--- src/rtl/alarm_timer_pkg.sv ---
// Shared constants for the alarm countdown timer: interval encodings,
// power-up delay values and the countdown state encoding.
package alarm_timer_pkg;

  localparam logic [1:0] INT_ARM    = 2'b00;
  localparam logic [1:0] INT_DRIVER = 2'b01;
  localparam logic [1:0] INT_PASS   = 2'b10;
  localparam logic [1:0] INT_ALARM  = 2'b11;

  localparam logic [3:0] DEF_ARM    = 4'd6;
  localparam logic [3:0] DEF_DRIVER = 4'd8;
  localparam logic [3:0] DEF_PASS   = 4'd15;
  localparam logic [3:0] DEF_ALARM  = 4'd10;

  typedef enum logic [1:0] {
    IDLE  = 2'd0,
    COUNT = 2'd1,
    DONE  = 2'd2
  } state_e;

  function automatic logic [3:0] default_param(input logic [1:0] sel);
    logic [3:0] val;
    case (sel)
      INT_ARM:    val = DEF_ARM;
      INT_DRIVER: val = DEF_DRIVER;
      INT_PASS:   val = DEF_PASS;
      default:    val = DEF_ALARM;
    endcase
    return val;
  endfunction

endpackage

--- src/rtl/alarm_timer_if.sv ---
// Controller <-> timer link: start request with delay selector, the
// parameter programming strobe, and the returned expiry pulse.
interface alarm_timer_if;
  logic       start_timer;
  logic [1:0] interval;
  logic       reprogram;
  logic [1:0] time_param_sel;
  logic [3:0] time_value;
  logic       expired;

  modport master (
    output start_timer, interval, reprogram, time_param_sel, time_value,
    input  expired
  );

  modport slave (
    input  start_timer, interval, reprogram, time_param_sel, time_value,
    output expired
  );
endinterface

--- src/rtl/one_hz_divider.sv ---
// Free-running divider producing a one-cycle tick every CLK_FREQ cycles;
// restart snaps the phase back to zero so a new countdown gets full seconds.
module one_hz_divider #(
  parameter int CLK_FREQ = 50_000_000
) (
  input  logic clock,
  input  logic reset,
  input  logic restart,
  output logic one_hz_enable
);

  localparam int W = (CLK_FREQ > 2) ? $clog2(CLK_FREQ) : 1;
  localparam logic [W-1:0] DIV_MAX = W'(CLK_FREQ - 1);

  logic [W-1:0] div_q;
  logic [W-1:0] div_d;

  always_comb begin
    div_d = div_q + W'(1);
    if (restart || div_q == DIV_MAX) begin
      div_d = '0;
    end
  end

  always_ff @(posedge clock) begin
    if (reset) begin
      div_q <= '0;
    end else begin
      div_q <= div_d;
    end
  end

  assign one_hz_enable = (div_q == DIV_MAX);

endmodule

--- src/rtl/alarm_timer.sv ---
// Countdown timer with four reprogrammable delays and the shared 1 Hz tick.
// Optional seconds-remaining output enabled by ALARM_TIMER_REMAIN_EN.
module alarm_timer
  import alarm_timer_pkg::*;
#(
  parameter int CLK_FREQ = 50_000_000
) (
  input  logic           clock,
  input  logic           reset,
  alarm_timer_if.slave   tmr,
  output logic           one_hz_enable
`ifdef ALARM_TIMER_REMAIN_EN
  ,
  output logic [3:0]     remaining
`endif
);

  state_e     state_q, state_d;
  logic [3:0] count_q, count_d;
  logic       start_q, start_d;
  logic [1:0] interval_q, interval_d;
  logic [3:0] param_val [4];
  logic       start_ev;
  logic       load;
  logic       tick;

  for (genvar gi = 0; gi < 4; gi++) begin : g_param
    logic [3:0] p_q;
    logic [3:0] p_d;

    always_comb begin
      p_d = p_q;
      if (tmr.reprogram && tmr.time_param_sel == 2'(gi)) begin
        p_d = tmr.time_value;
      end
    end

    always_ff @(posedge clock) begin
      if (reset) begin
        p_q <= default_param(2'(gi));
      end else begin
        p_q <= p_d;
      end
    end

    assign param_val[gi] = p_q;
  end

  // An interval change while start is held counts as a fresh request.
  assign start_ev = tmr.start_timer && (!start_q || (tmr.interval != interval_q));
  assign load     = start_ev && !tmr.reprogram;

  one_hz_divider #(
    .CLK_FREQ (CLK_FREQ)
  ) u_div (
    .clock         (clock),
    .reset         (reset),
    .restart       (load),
    .one_hz_enable (tick)
  );

  assign one_hz_enable = tick;

  always_comb begin
    state_d    = state_q;
    count_d    = count_q;
    start_d    = tmr.start_timer;
    interval_d = tmr.interval;
    if (tmr.reprogram) begin
      state_d = IDLE;
    end else if (start_ev) begin
      state_d = COUNT;
      count_d = param_val[tmr.interval];
    end else begin
      case (state_q)
        COUNT: begin
          if (count_q == 4'd0) begin
            state_d = DONE;
          end else if (tick) begin
            count_d = count_q - 4'd1;
            if (count_q == 4'd1) begin
              state_d = DONE;
            end
          end
        end
        DONE:    state_d = IDLE;
        default: state_d = state_q;
      endcase
    end
  end

  always_ff @(posedge clock) begin
    if (reset) begin
      state_q    <= IDLE;
      count_q    <= 4'd0;
      start_q    <= 1'b0;
      interval_q <= 2'b00;
    end else begin
      state_q    <= state_d;
      count_q    <= count_d;
      start_q    <= start_d;
      interval_q <= interval_d;
    end
  end

  assign tmr.expired = (state_q == DONE);

`ifdef ALARM_TIMER_REMAIN_EN
  assign remaining = (state_q == COUNT) ? count_q : 4'd0;
`endif

endmodule

--- src/flat_wrapper.sv ---
// flat-port wrapper written by rule: the top's interface ports become plain ports
module alarm_timer_flat import alarm_timer_pkg::*;
#(
  parameter int CLK_FREQ = 50_000_000
)
  (clock, reset, one_hz_enable, tmr_start_timer, tmr_interval, tmr_reprogram, tmr_time_param_sel, tmr_time_value, tmr_expired);
  alarm_timer_if tmr_i ();
  input  logic clock;
  input  logic reset;
  output logic one_hz_enable;
  input wire logic [$bits(tmr_i.start_timer)-1:0] tmr_start_timer;
  input wire logic [$bits(tmr_i.interval)-1:0] tmr_interval;
  input wire logic [$bits(tmr_i.reprogram)-1:0] tmr_reprogram;
  input wire logic [$bits(tmr_i.time_param_sel)-1:0] tmr_time_param_sel;
  input wire logic [$bits(tmr_i.time_value)-1:0] tmr_time_value;
  output wire logic [$bits(tmr_i.expired)-1:0] tmr_expired;
  assign tmr_i.start_timer = tmr_start_timer;
  assign tmr_i.interval = tmr_interval;
  assign tmr_i.reprogram = tmr_reprogram;
  assign tmr_i.time_param_sel = tmr_time_param_sel;
  assign tmr_i.time_value = tmr_time_value;
  assign tmr_expired = tmr_i.expired;
  alarm_timer #(.CLK_FREQ(CLK_FREQ)) u_core (.clock(clock), .reset(reset), .tmr(tmr_i), .one_hz_enable(one_hz_enable));
endmodule
--- config.mk ---
export PLATFORM = asap7
export DESIGN_NAME = alarm_timer_flat
export DESIGN_NICKNAME = d
export VERILOG_FILES = /design/src/rtl/alarm_timer_pkg.sv /design/src/rtl/alarm_timer_if.sv /design/src/rtl/one_hz_divider.sv /design/src/rtl/alarm_timer.sv /design/src/flat_wrapper.sv
export SDC_FILE = /design/constraint.sdc
export NUM_CORES = 1
export LEC_CHECK = 0
export BUFFER_PORTS_ARGS = -buffer_cell BUFx2_ASAP7_75t_R
export CAP_MARGIN = 20
export CORE_MARGIN = 0.5
export CORE_UTILIZATION = 60
export CORNER = BC
export DETAILED_ROUTE_END_ITERATION = 8
export GPL_ROUTABILITY_DRIVEN = 0
export GPL_TIMING_DRIVEN = 1
export PLACE_DENSITY_LB_ADDON = 0.05
export SLEW_MARGIN = 15
export SYNTH_ARGS = -nofsm -noshare
export SYNTH_HDL_FRONTEND = slang
export SYNTH_HIERARCHICAL = 1
export SYNTH_MINIMUM_KEEP_SIZE = 0
export SYNTH_SLANG_ARGS = --single-unit
--- constraint.sdc ---
# times in ps, capacitances in fF
create_clock -name clock -period 485 [get_ports clock]
set_clock_uncertainty 20 [all_clocks]
set_input_delay 97 -clock clock [delete_from_list [all_inputs] [get_ports clock]]
set_output_delay 97 -clock clock [all_outputs]
set_load 1 [all_outputs]
==> results of run 1 <==
[Yosys cell counts, drive strengths merged]
master / count / share of area
AND2: 14 / 0.034
AND3: 17 / 0.041
AND4: 5 / 0.014
AO21: 13 / 0.032
AO31: 1 / 0.0065
AO32: 1 / 0.0032
AOI21: 2 / 0.0065
AOI211: 1 / 0.0049
BUF: 14 / 0.034
DFFHQN: 51 / 0.41
INV: 25 / 0.030
NAND2: 37 / 0.090
NOR2: 6 / 0.015
OA21: 6 / 0.017
OA211: 23 / 0.075
OA31: 1 / 0.0061
OAI21: 7 / 0.023
OR2: 14 / 0.034
OR3: 18 / 0.044
OR4: 10 / 0.028
XNOR2: 5 / 0.022
XOR2: 6 / 0.027
[cell usage in the layout (no fill, tap or decap)]
cell type / Yosys / routed
AO32x1: 1 / 1
OA21x2: 6 / 6
INVx5: 0 / 1
DFFHQNx1: 51 / 51
NAND2x1: 37 / 37
OR4x1: 10 / 10
OR2x2: 14 / 14
AND3x1: 17 / 17
AOI211x1: 1 / 1
XNOR2x2: 5 / 5
INVx1: 25 / 25
OR3x1: 18 / 18
OAI21x1: 7 / 7
AND4x1: 5 / 5
AO31x2: 1 / 1
AOI21x1: 2 / 2
XOR2x1: 1 / 1
AND2x2: 14 / 14
XOR2x2: 5 / 5
BUFx2: 9 / 19
AO21x1: 13 / 13
OA211x2: 23 / 23
OA31x2: 1 / 1
BUFx4f: 0 / 1
NOR2x1: 6 / 6
[path summary, 6_finish.rpt]
path | endpoint | slack, ps | cells past startpoint
worst max-delay path | one_hz_enable | 138 | 5
worst max register to register | u_core/u_div/div_q[23] | 144 | 5
worst min-delay path | u_core/u_div/div_q[15] | 27 | 2
worst min register to register | u_core/u_div/div_q[15] | 27 | 2
[registers in the layout (all words and copies together) (netlist names)]
name,count
u_core/interval_q,2
u_core/state_q,2
u_core/u_div/div_q,26
u_core/g_param.p_q,16
u_core/start_q,1
u_core/count_q,4
[area by class of cell]
type,count,area share
repair buffers,13,0.0249
well taps,56,0.0430
flip-flops and latches,51,0.391
clock buffers,7,0.0146
clock inverters,1,0.00269
multi-input cells,187,0.495
inverters,25,0.0288
[per-stage QoR]
stage,total power (uW),utilization,cell area [um2]
after global placement,206,0.644,37.4
after detailed placement,206,0.644,37.4
after global routing,282,0.656,38.0
after floorplan,202,-,36.0
after CTS,276,0.656,38.0
final,275,0.656,38.0
[per-layer routing]
layer | track usage | vias to the layer above | part of all wire
M1 | - | 949 | -
M3 | 0.143 | 87 | 0.44
M2 | 0.235 | 1178 | 0.48
M5 | 0.0163 | 0 | 0.014
M7 | 0 | - | 0
M6 | 0 | 0 | 0
M4 | 0.0237 | 13 | 0.067
[cell families after synthesis]
family	after synthesis	share of synthesized area
compound gates	55	0.173
simple gates	121	0.300
xor+xnor	11	0.0494
flops	51	0.413
buf+inv	39	0.0640
[worst register-to-register path: stages (launching register included)]
cell	delay, ps
DFFHQNx1	53
OR4x1	48
OR4x1	39
NOR2x1	13
AOI211x1	85
OA211x2	79
[power by group through the flow]
stage	clock network (uW)	logic (uW)	registers [uW]
after floorplan	0	29.3	173
after global placement	0	32.3	174
after detailed placement	0	32.4	174
after CTS	76.5	32.6	167
after global routing	79.9	34.1	168
final	75.1	32.5	167
==> flow_summary_export.csv, run 1 <==
group,metric,value,unit
setup_path,cp.arrival,230,ps
timing,max_freq,2.88,GHz
drt,num_vias,2227,
yosys,yosysSeqAreaShare,0.413,
drt,wl_per_cell,1.50,um
setup_path,worst-path-buf-inv,1,
drt,wl_m4,34,um
die,dieWidth,8.74,um
drt,drc,0,
timing,setup_tns,0,ps
placement,io_buffers,13,
die,die-area,76.5,um2
drt,wl_m2,244,um
yosys,synth_area,36.0,um2
setup_path,worst-endpoint-required,368,ps
setup_path,critical_path_class,"register to output port",
die,initial_core_util,0.621,
setup_path,r2r-start,"u_core/u_div/div_q[0]",
power,pwr-share-clk,0.273,
power,cellLeakagePower,0.0231,uW
clock_tree,clkSinkCount,51,
setup_path,crit_chain,"OR4x1 > OR4x1 > NOR2x1 > AND2x2 > BUFx2",
layout,instances_no_fill,340,
setup_path,cp_max_fo,8,
grt,grt_overflow,0,
min_path,hp-class,"register to register",
die,fp-row-count,28,
layout,nets,295,
timing,rsz0062_at_grt,"no",
clock_tree,post-cts-setup-buffers,0,
drt,wl_m3,222,um
job,maxCapViolCount,0,
grt,grt_max_degree,27,
timing,fin_crit,347,ps
yosys,synth.avg_cell_area,0.130,um2
power,combPwrFrac,0.118,
drt,vias_per_cell,6.55,
drt,drt_iter0_drc,28,
timing,slew_headroom,0.402,
layout,multi_input_area,18.8,um2
setup_path,max_stage_delay,53,ps
clock_tree,clk_latency,42,ps
grt,grt_use_total,0.0849,
die,die-height,8.74,um
grt,grt_pass1_wl,854,um
clock_tree,cts_tree,"done",
clock_tree,clk_pin_slew,34,ps
placement,dpl.hpwl,353,um
timing,finalWorstSetupSlack,138,ps
min_path,worstHoldStart,"u_core/u_div/div_q[15]",
power,switching_share,0.259,
yosys,syn_inst,277,
die,core,58.0,um2
timing,fin_crit_sh,0.716,
timing,worst_pin_slew,191,ps
clock_tree,cts.path.max_buffers,2,
grt,grt_pass1_vias,1991,
timing,maxSlewViolCount,0,
clock_tree,root_buffer,"BUFx2",
power,intPower,204,uW
setup_path,critPathLaunch,"u_core/u_div/div_q[0]",
setup_path,cp-end-kind,"output port",
timing,setup_viol,0,
yosys,ys_ff_latch,51,
clock_tree,cts_resized,0,
power,irDropWorstVdd,1.87,mV
clock_tree,holdBufCountCts,0,
yosys,synth_nets,289,
power,cellPowerDensity,7230,mW/mm2
layout,drive_above_1_share,0.317,
timing,hold_viol,0,
layout,fillCellCount,313,
setup_path,cp-start-kind,"register",
placement,post-place-ws,120,ps
clock_tree,ctsHtreeMaxLevel,2,
yosys,yosys.cell_types.count,25,
die,io_pins,14,
power,pwr-share-seq,0.609,
drt,drt_first_pass_iters,4,
clock_tree,cts_inserted_buffers,5,
drt,antenna_left,0,
setup_path,cp_top_family,"simple AND/OR/NAND/NOR gates",
setup_path,slowest_stage,"DFFHQNx1",
placement,dp_cells,332,
outcome,outcome,"complete, no violations",
layout,regArea,14.9,um2
power,p_sw,71.3,uW
layout,diodes,0,
yosys,yosys_warnings,34,
layout,area_growth,5.63,%
drt,wl,510,um
timing,whs,27.0,ps
setup_path,critPathMostFrequentCell,"OR4x1",
(Power assumes the default switching activity.)
==> run 2, diff against run 1 <==
--- a/config.mk
+++ b/config.mk
@@ -8,7 +8,7 @@
 export BUFFER_PORTS_ARGS = -buffer_cell BUFx2_ASAP7_75t_R
 export CAP_MARGIN = 20
 export CORE_MARGIN = 0.5
-export CORE_UTILIZATION = 60
+export CORE_UTILIZATION = 55
 export CORNER = BC
 export DETAILED_ROUTE_END_ITERATION = 8
 export GPL_ROUTABILITY_DRIVEN = 0
==> constraint.sdc (replaced) <==
# times in ps, capacitances in fF
create_clock -name clock -period 305 [get_ports clock]
set_clock_uncertainty 20 [all_clocks]
set_input_delay 61 -clock clock [delete_from_list [all_inputs] [get_ports clock]]
set_output_delay 61 -clock clock [all_outputs]
set_load 1 [all_outputs]
==> run 2 against run 1 <==
Total power is 61% higher. Clock power increased by 62%. First-iteration DRC count grew 86%. Core utilization shrank 4.3 points. Critical path type unchanged. Critical endpoint unchanged.
==> flow_summary_export.csv, run 2 (synthesis results as in run 1) <==
group,metric,value,unit
setup_path,crit_end,"one_hz_enable",
power,irDropWorstVdd,2.58,mV
timing,rsz0062_at_grt,"no",
outcome,outcome,"complete, no violations",
placement,dp_cells,340,
setup_path,worst-path-buf-inv,1,
drt,vias_per_cell,6.45,
clock_tree,cts_resized,0,
clock_tree,ctsHtreeMaxLevel,2,
setup_path,cp_top_family,"simple AND/OR/NAND/NOR gates",
grt,grt_pass1_vias,2112,
min_path,hp-class,"primary input to register",
timing,fin_crit,289,ps
drt,wl,521,um
drt,drc,0,
setup_path,reg2reg_depth,9,
layout,regArea,14.9,um2
clock_tree,root_buffer,"BUFx2",
power,power,442,uW
power,cellPowerDensity,11500,mW/mm2
layout,regMostFlops,"u_core/u_div/div_q",
clock_tree,cts_inserted_buffers,5,
layout,area_growth,7.29,%
power,pwr-share-clk,0.276,
die,die-area,82.6,um2
timing,maxSlewViolCount,0,
die,dieWidth,9.09,um
setup_path,critPathLaunch,"u_core/u_div/div_q[1]",
grt,grt_pass1_wl,898,um
clock_tree,clk_latency,43,ps
power,intPower,324,uW
layout,multi_input_area,18.8,um2
die,io_pins,14,
layout,largest_reg_flops,26,
job,maxCapViolCount,0,
power,cellLeakagePower,0.0237,uW
setup_path,worst-endpoint-required,224,ps
clock_tree,post-cts-setup-buffers,0,
setup_path,cp-start-kind,"register",
setup_path,r2r-start,"u_core/u_div/div_q[1]",
die,initial_core_util,0.571,
power,switching_share,0.268,
clock_tree,holdBufCountCts,0,
layout,final_common_cell,"DFFHQNx1",
drt,wl_per_cell,1.50,um
drt,drt_iter0_drc,52,
placement,io_buffers,13,
timing,slew_headroom,0.771,
setup_path,cp_max_fo,4,
drt,wl_m3,245,um
placement,dpl.hpwl,376,um
layout,drive_above_1_share,0.331,
clock_tree,clkSinkCount,51,
setup_path,cp.arrival,208,ps
setup_path,slowest_stage,"DFFHQNx1",
drt,drt_first_pass_iters,3,
grt,grt_use_total,0.0879,
layout,nets,301,
setup_path,critical_path_class,"register to output port",
setup_path,reg2reg_setup_slack,21,ps
setup_path,worst_r2r_endpoint,"u_core/count_q[0]",
timing,setup_tns,0,ps
layout,final_cell_mix,"51 x DFFHQNx1, 37 x NAND2x1, 25 x INVx1",
layout,fillCellCount,360,
timing,hold_viol,0,
drt,wl_m4,25,um
timing,fin_crit_sh,0.947,
timing,max_freq,3.46,GHz
die,core,63.0,um2
layout,instances_no_fill,348,
die,fp-row-count,29,
timing,worst_pin_slew,73.3,ps
setup_path,critPathMostFrequentCell,"OR4x1",
die,die-height,9.09,um
layout,largestRegisters,"u_core/u_div/div_q (26), u_core/g_param.p_q (16), u_core/count_q (4)",
setup_path,cp-end-kind,"output port",
setup_path,crit_chain,"OR4x1 > OR4x1 > NOR2x1 > AND2x2 > BUFx2",
power,p_sw,119,uW
power,combPwrFrac,0.123,
clock_tree,cts.path.max_buffers,2,
timing,setup_viol,0,
grt,grt_overflow,0,
setup_path,crit_cells,5,
clock_tree,cts_tree,"done",
drt,num_vias,2244,
clock_tree,clk_pin_slew,34,ps
layout,post-route-util,0.613,
grt,grt_max_degree,18,
setup_path,max_stage_delay,51,ps
drt,antenna_left,0,
power,pwr-share-seq,0.601,
drt,wl_m2,240,um
layout,diodes,0,
==> run 2: changes by cell type in the layout (fill, tap and decap cells not counted) <==
cell and delta:
BUFx3 +6, BUFx2 -1, INVx3 +1, INVx6 +1, INVx5 -1
==> run 2: per-stage QoR <==
step                      cell area [um2]  hold slack [ps]  worst slack (ps)
after floorplan                      36.0             23.6              13.5
after global placement               37.9             25.4              24.1
after detailed placement             37.9             25.6              21.4
after CTS                            38.6             10.5              15.1
after global routing                 38.6             8.71              7.64
final                                38.6             11.7              16.1
==> run 2: area by class of cell <==
| class | instances | share of cell area |
|---|---|---|
| Clock buffer | 6 | 0.0125 |
| Clock inverter | 2 | 0.00491 |
| Inverter | 25 | 0.0283 |
| Multi-Input combinational cell | 187 | 0.487 |
| Sequential cell | 51 | 0.385 |
| Tap cell | 58 | 0.0438 |
| Timing Repair Buffer | 19 | 0.0381 |
==> run 2: worst min-delay path by stage <==
stage	start	end	slack, ps	cells after the start
floorplan	u_core/u_div/div_q[15]	u_core/u_div/div_q[15]	24	2
global placement	u_core/u_div/div_q[3]	u_core/u_div/div_q[3]	25	2
detailed placement	u_core/u_div/div_q[3]	u_core/u_div/div_q[3]	26	2
CTS	tmr_start_timer	u_core/start_q	11	2
global route	tmr_start_timer	u_core/start_q	9	2
finish	tmr_start_timer	u_core/start_q	12	2
==> run 2: metal layers <==
layer | vias to the layer above | global-route usage | share of wire
M4 | 12 | 0.0223 | 0.048
M2 | 1209 | 0.227 | 0.46
M5 | 0 | 0.0276 | 0.019
M7 | - | 0 | 0
M1 | 962 | - | -
M3 | 61 | 0.155 | 0.47
M6 | 0 | 0 | 0
==> run 2: power groups by stage <==
stage	Clock, uW	Combinational (uW)	Sequential, uW
final	122	54.3	266
after global routing	130	57.0	267
after CTS	124	54.5	266
after detailed placement	0	54.4	276
after global placement	0	54.1	275
after floorplan	0	46.7	275
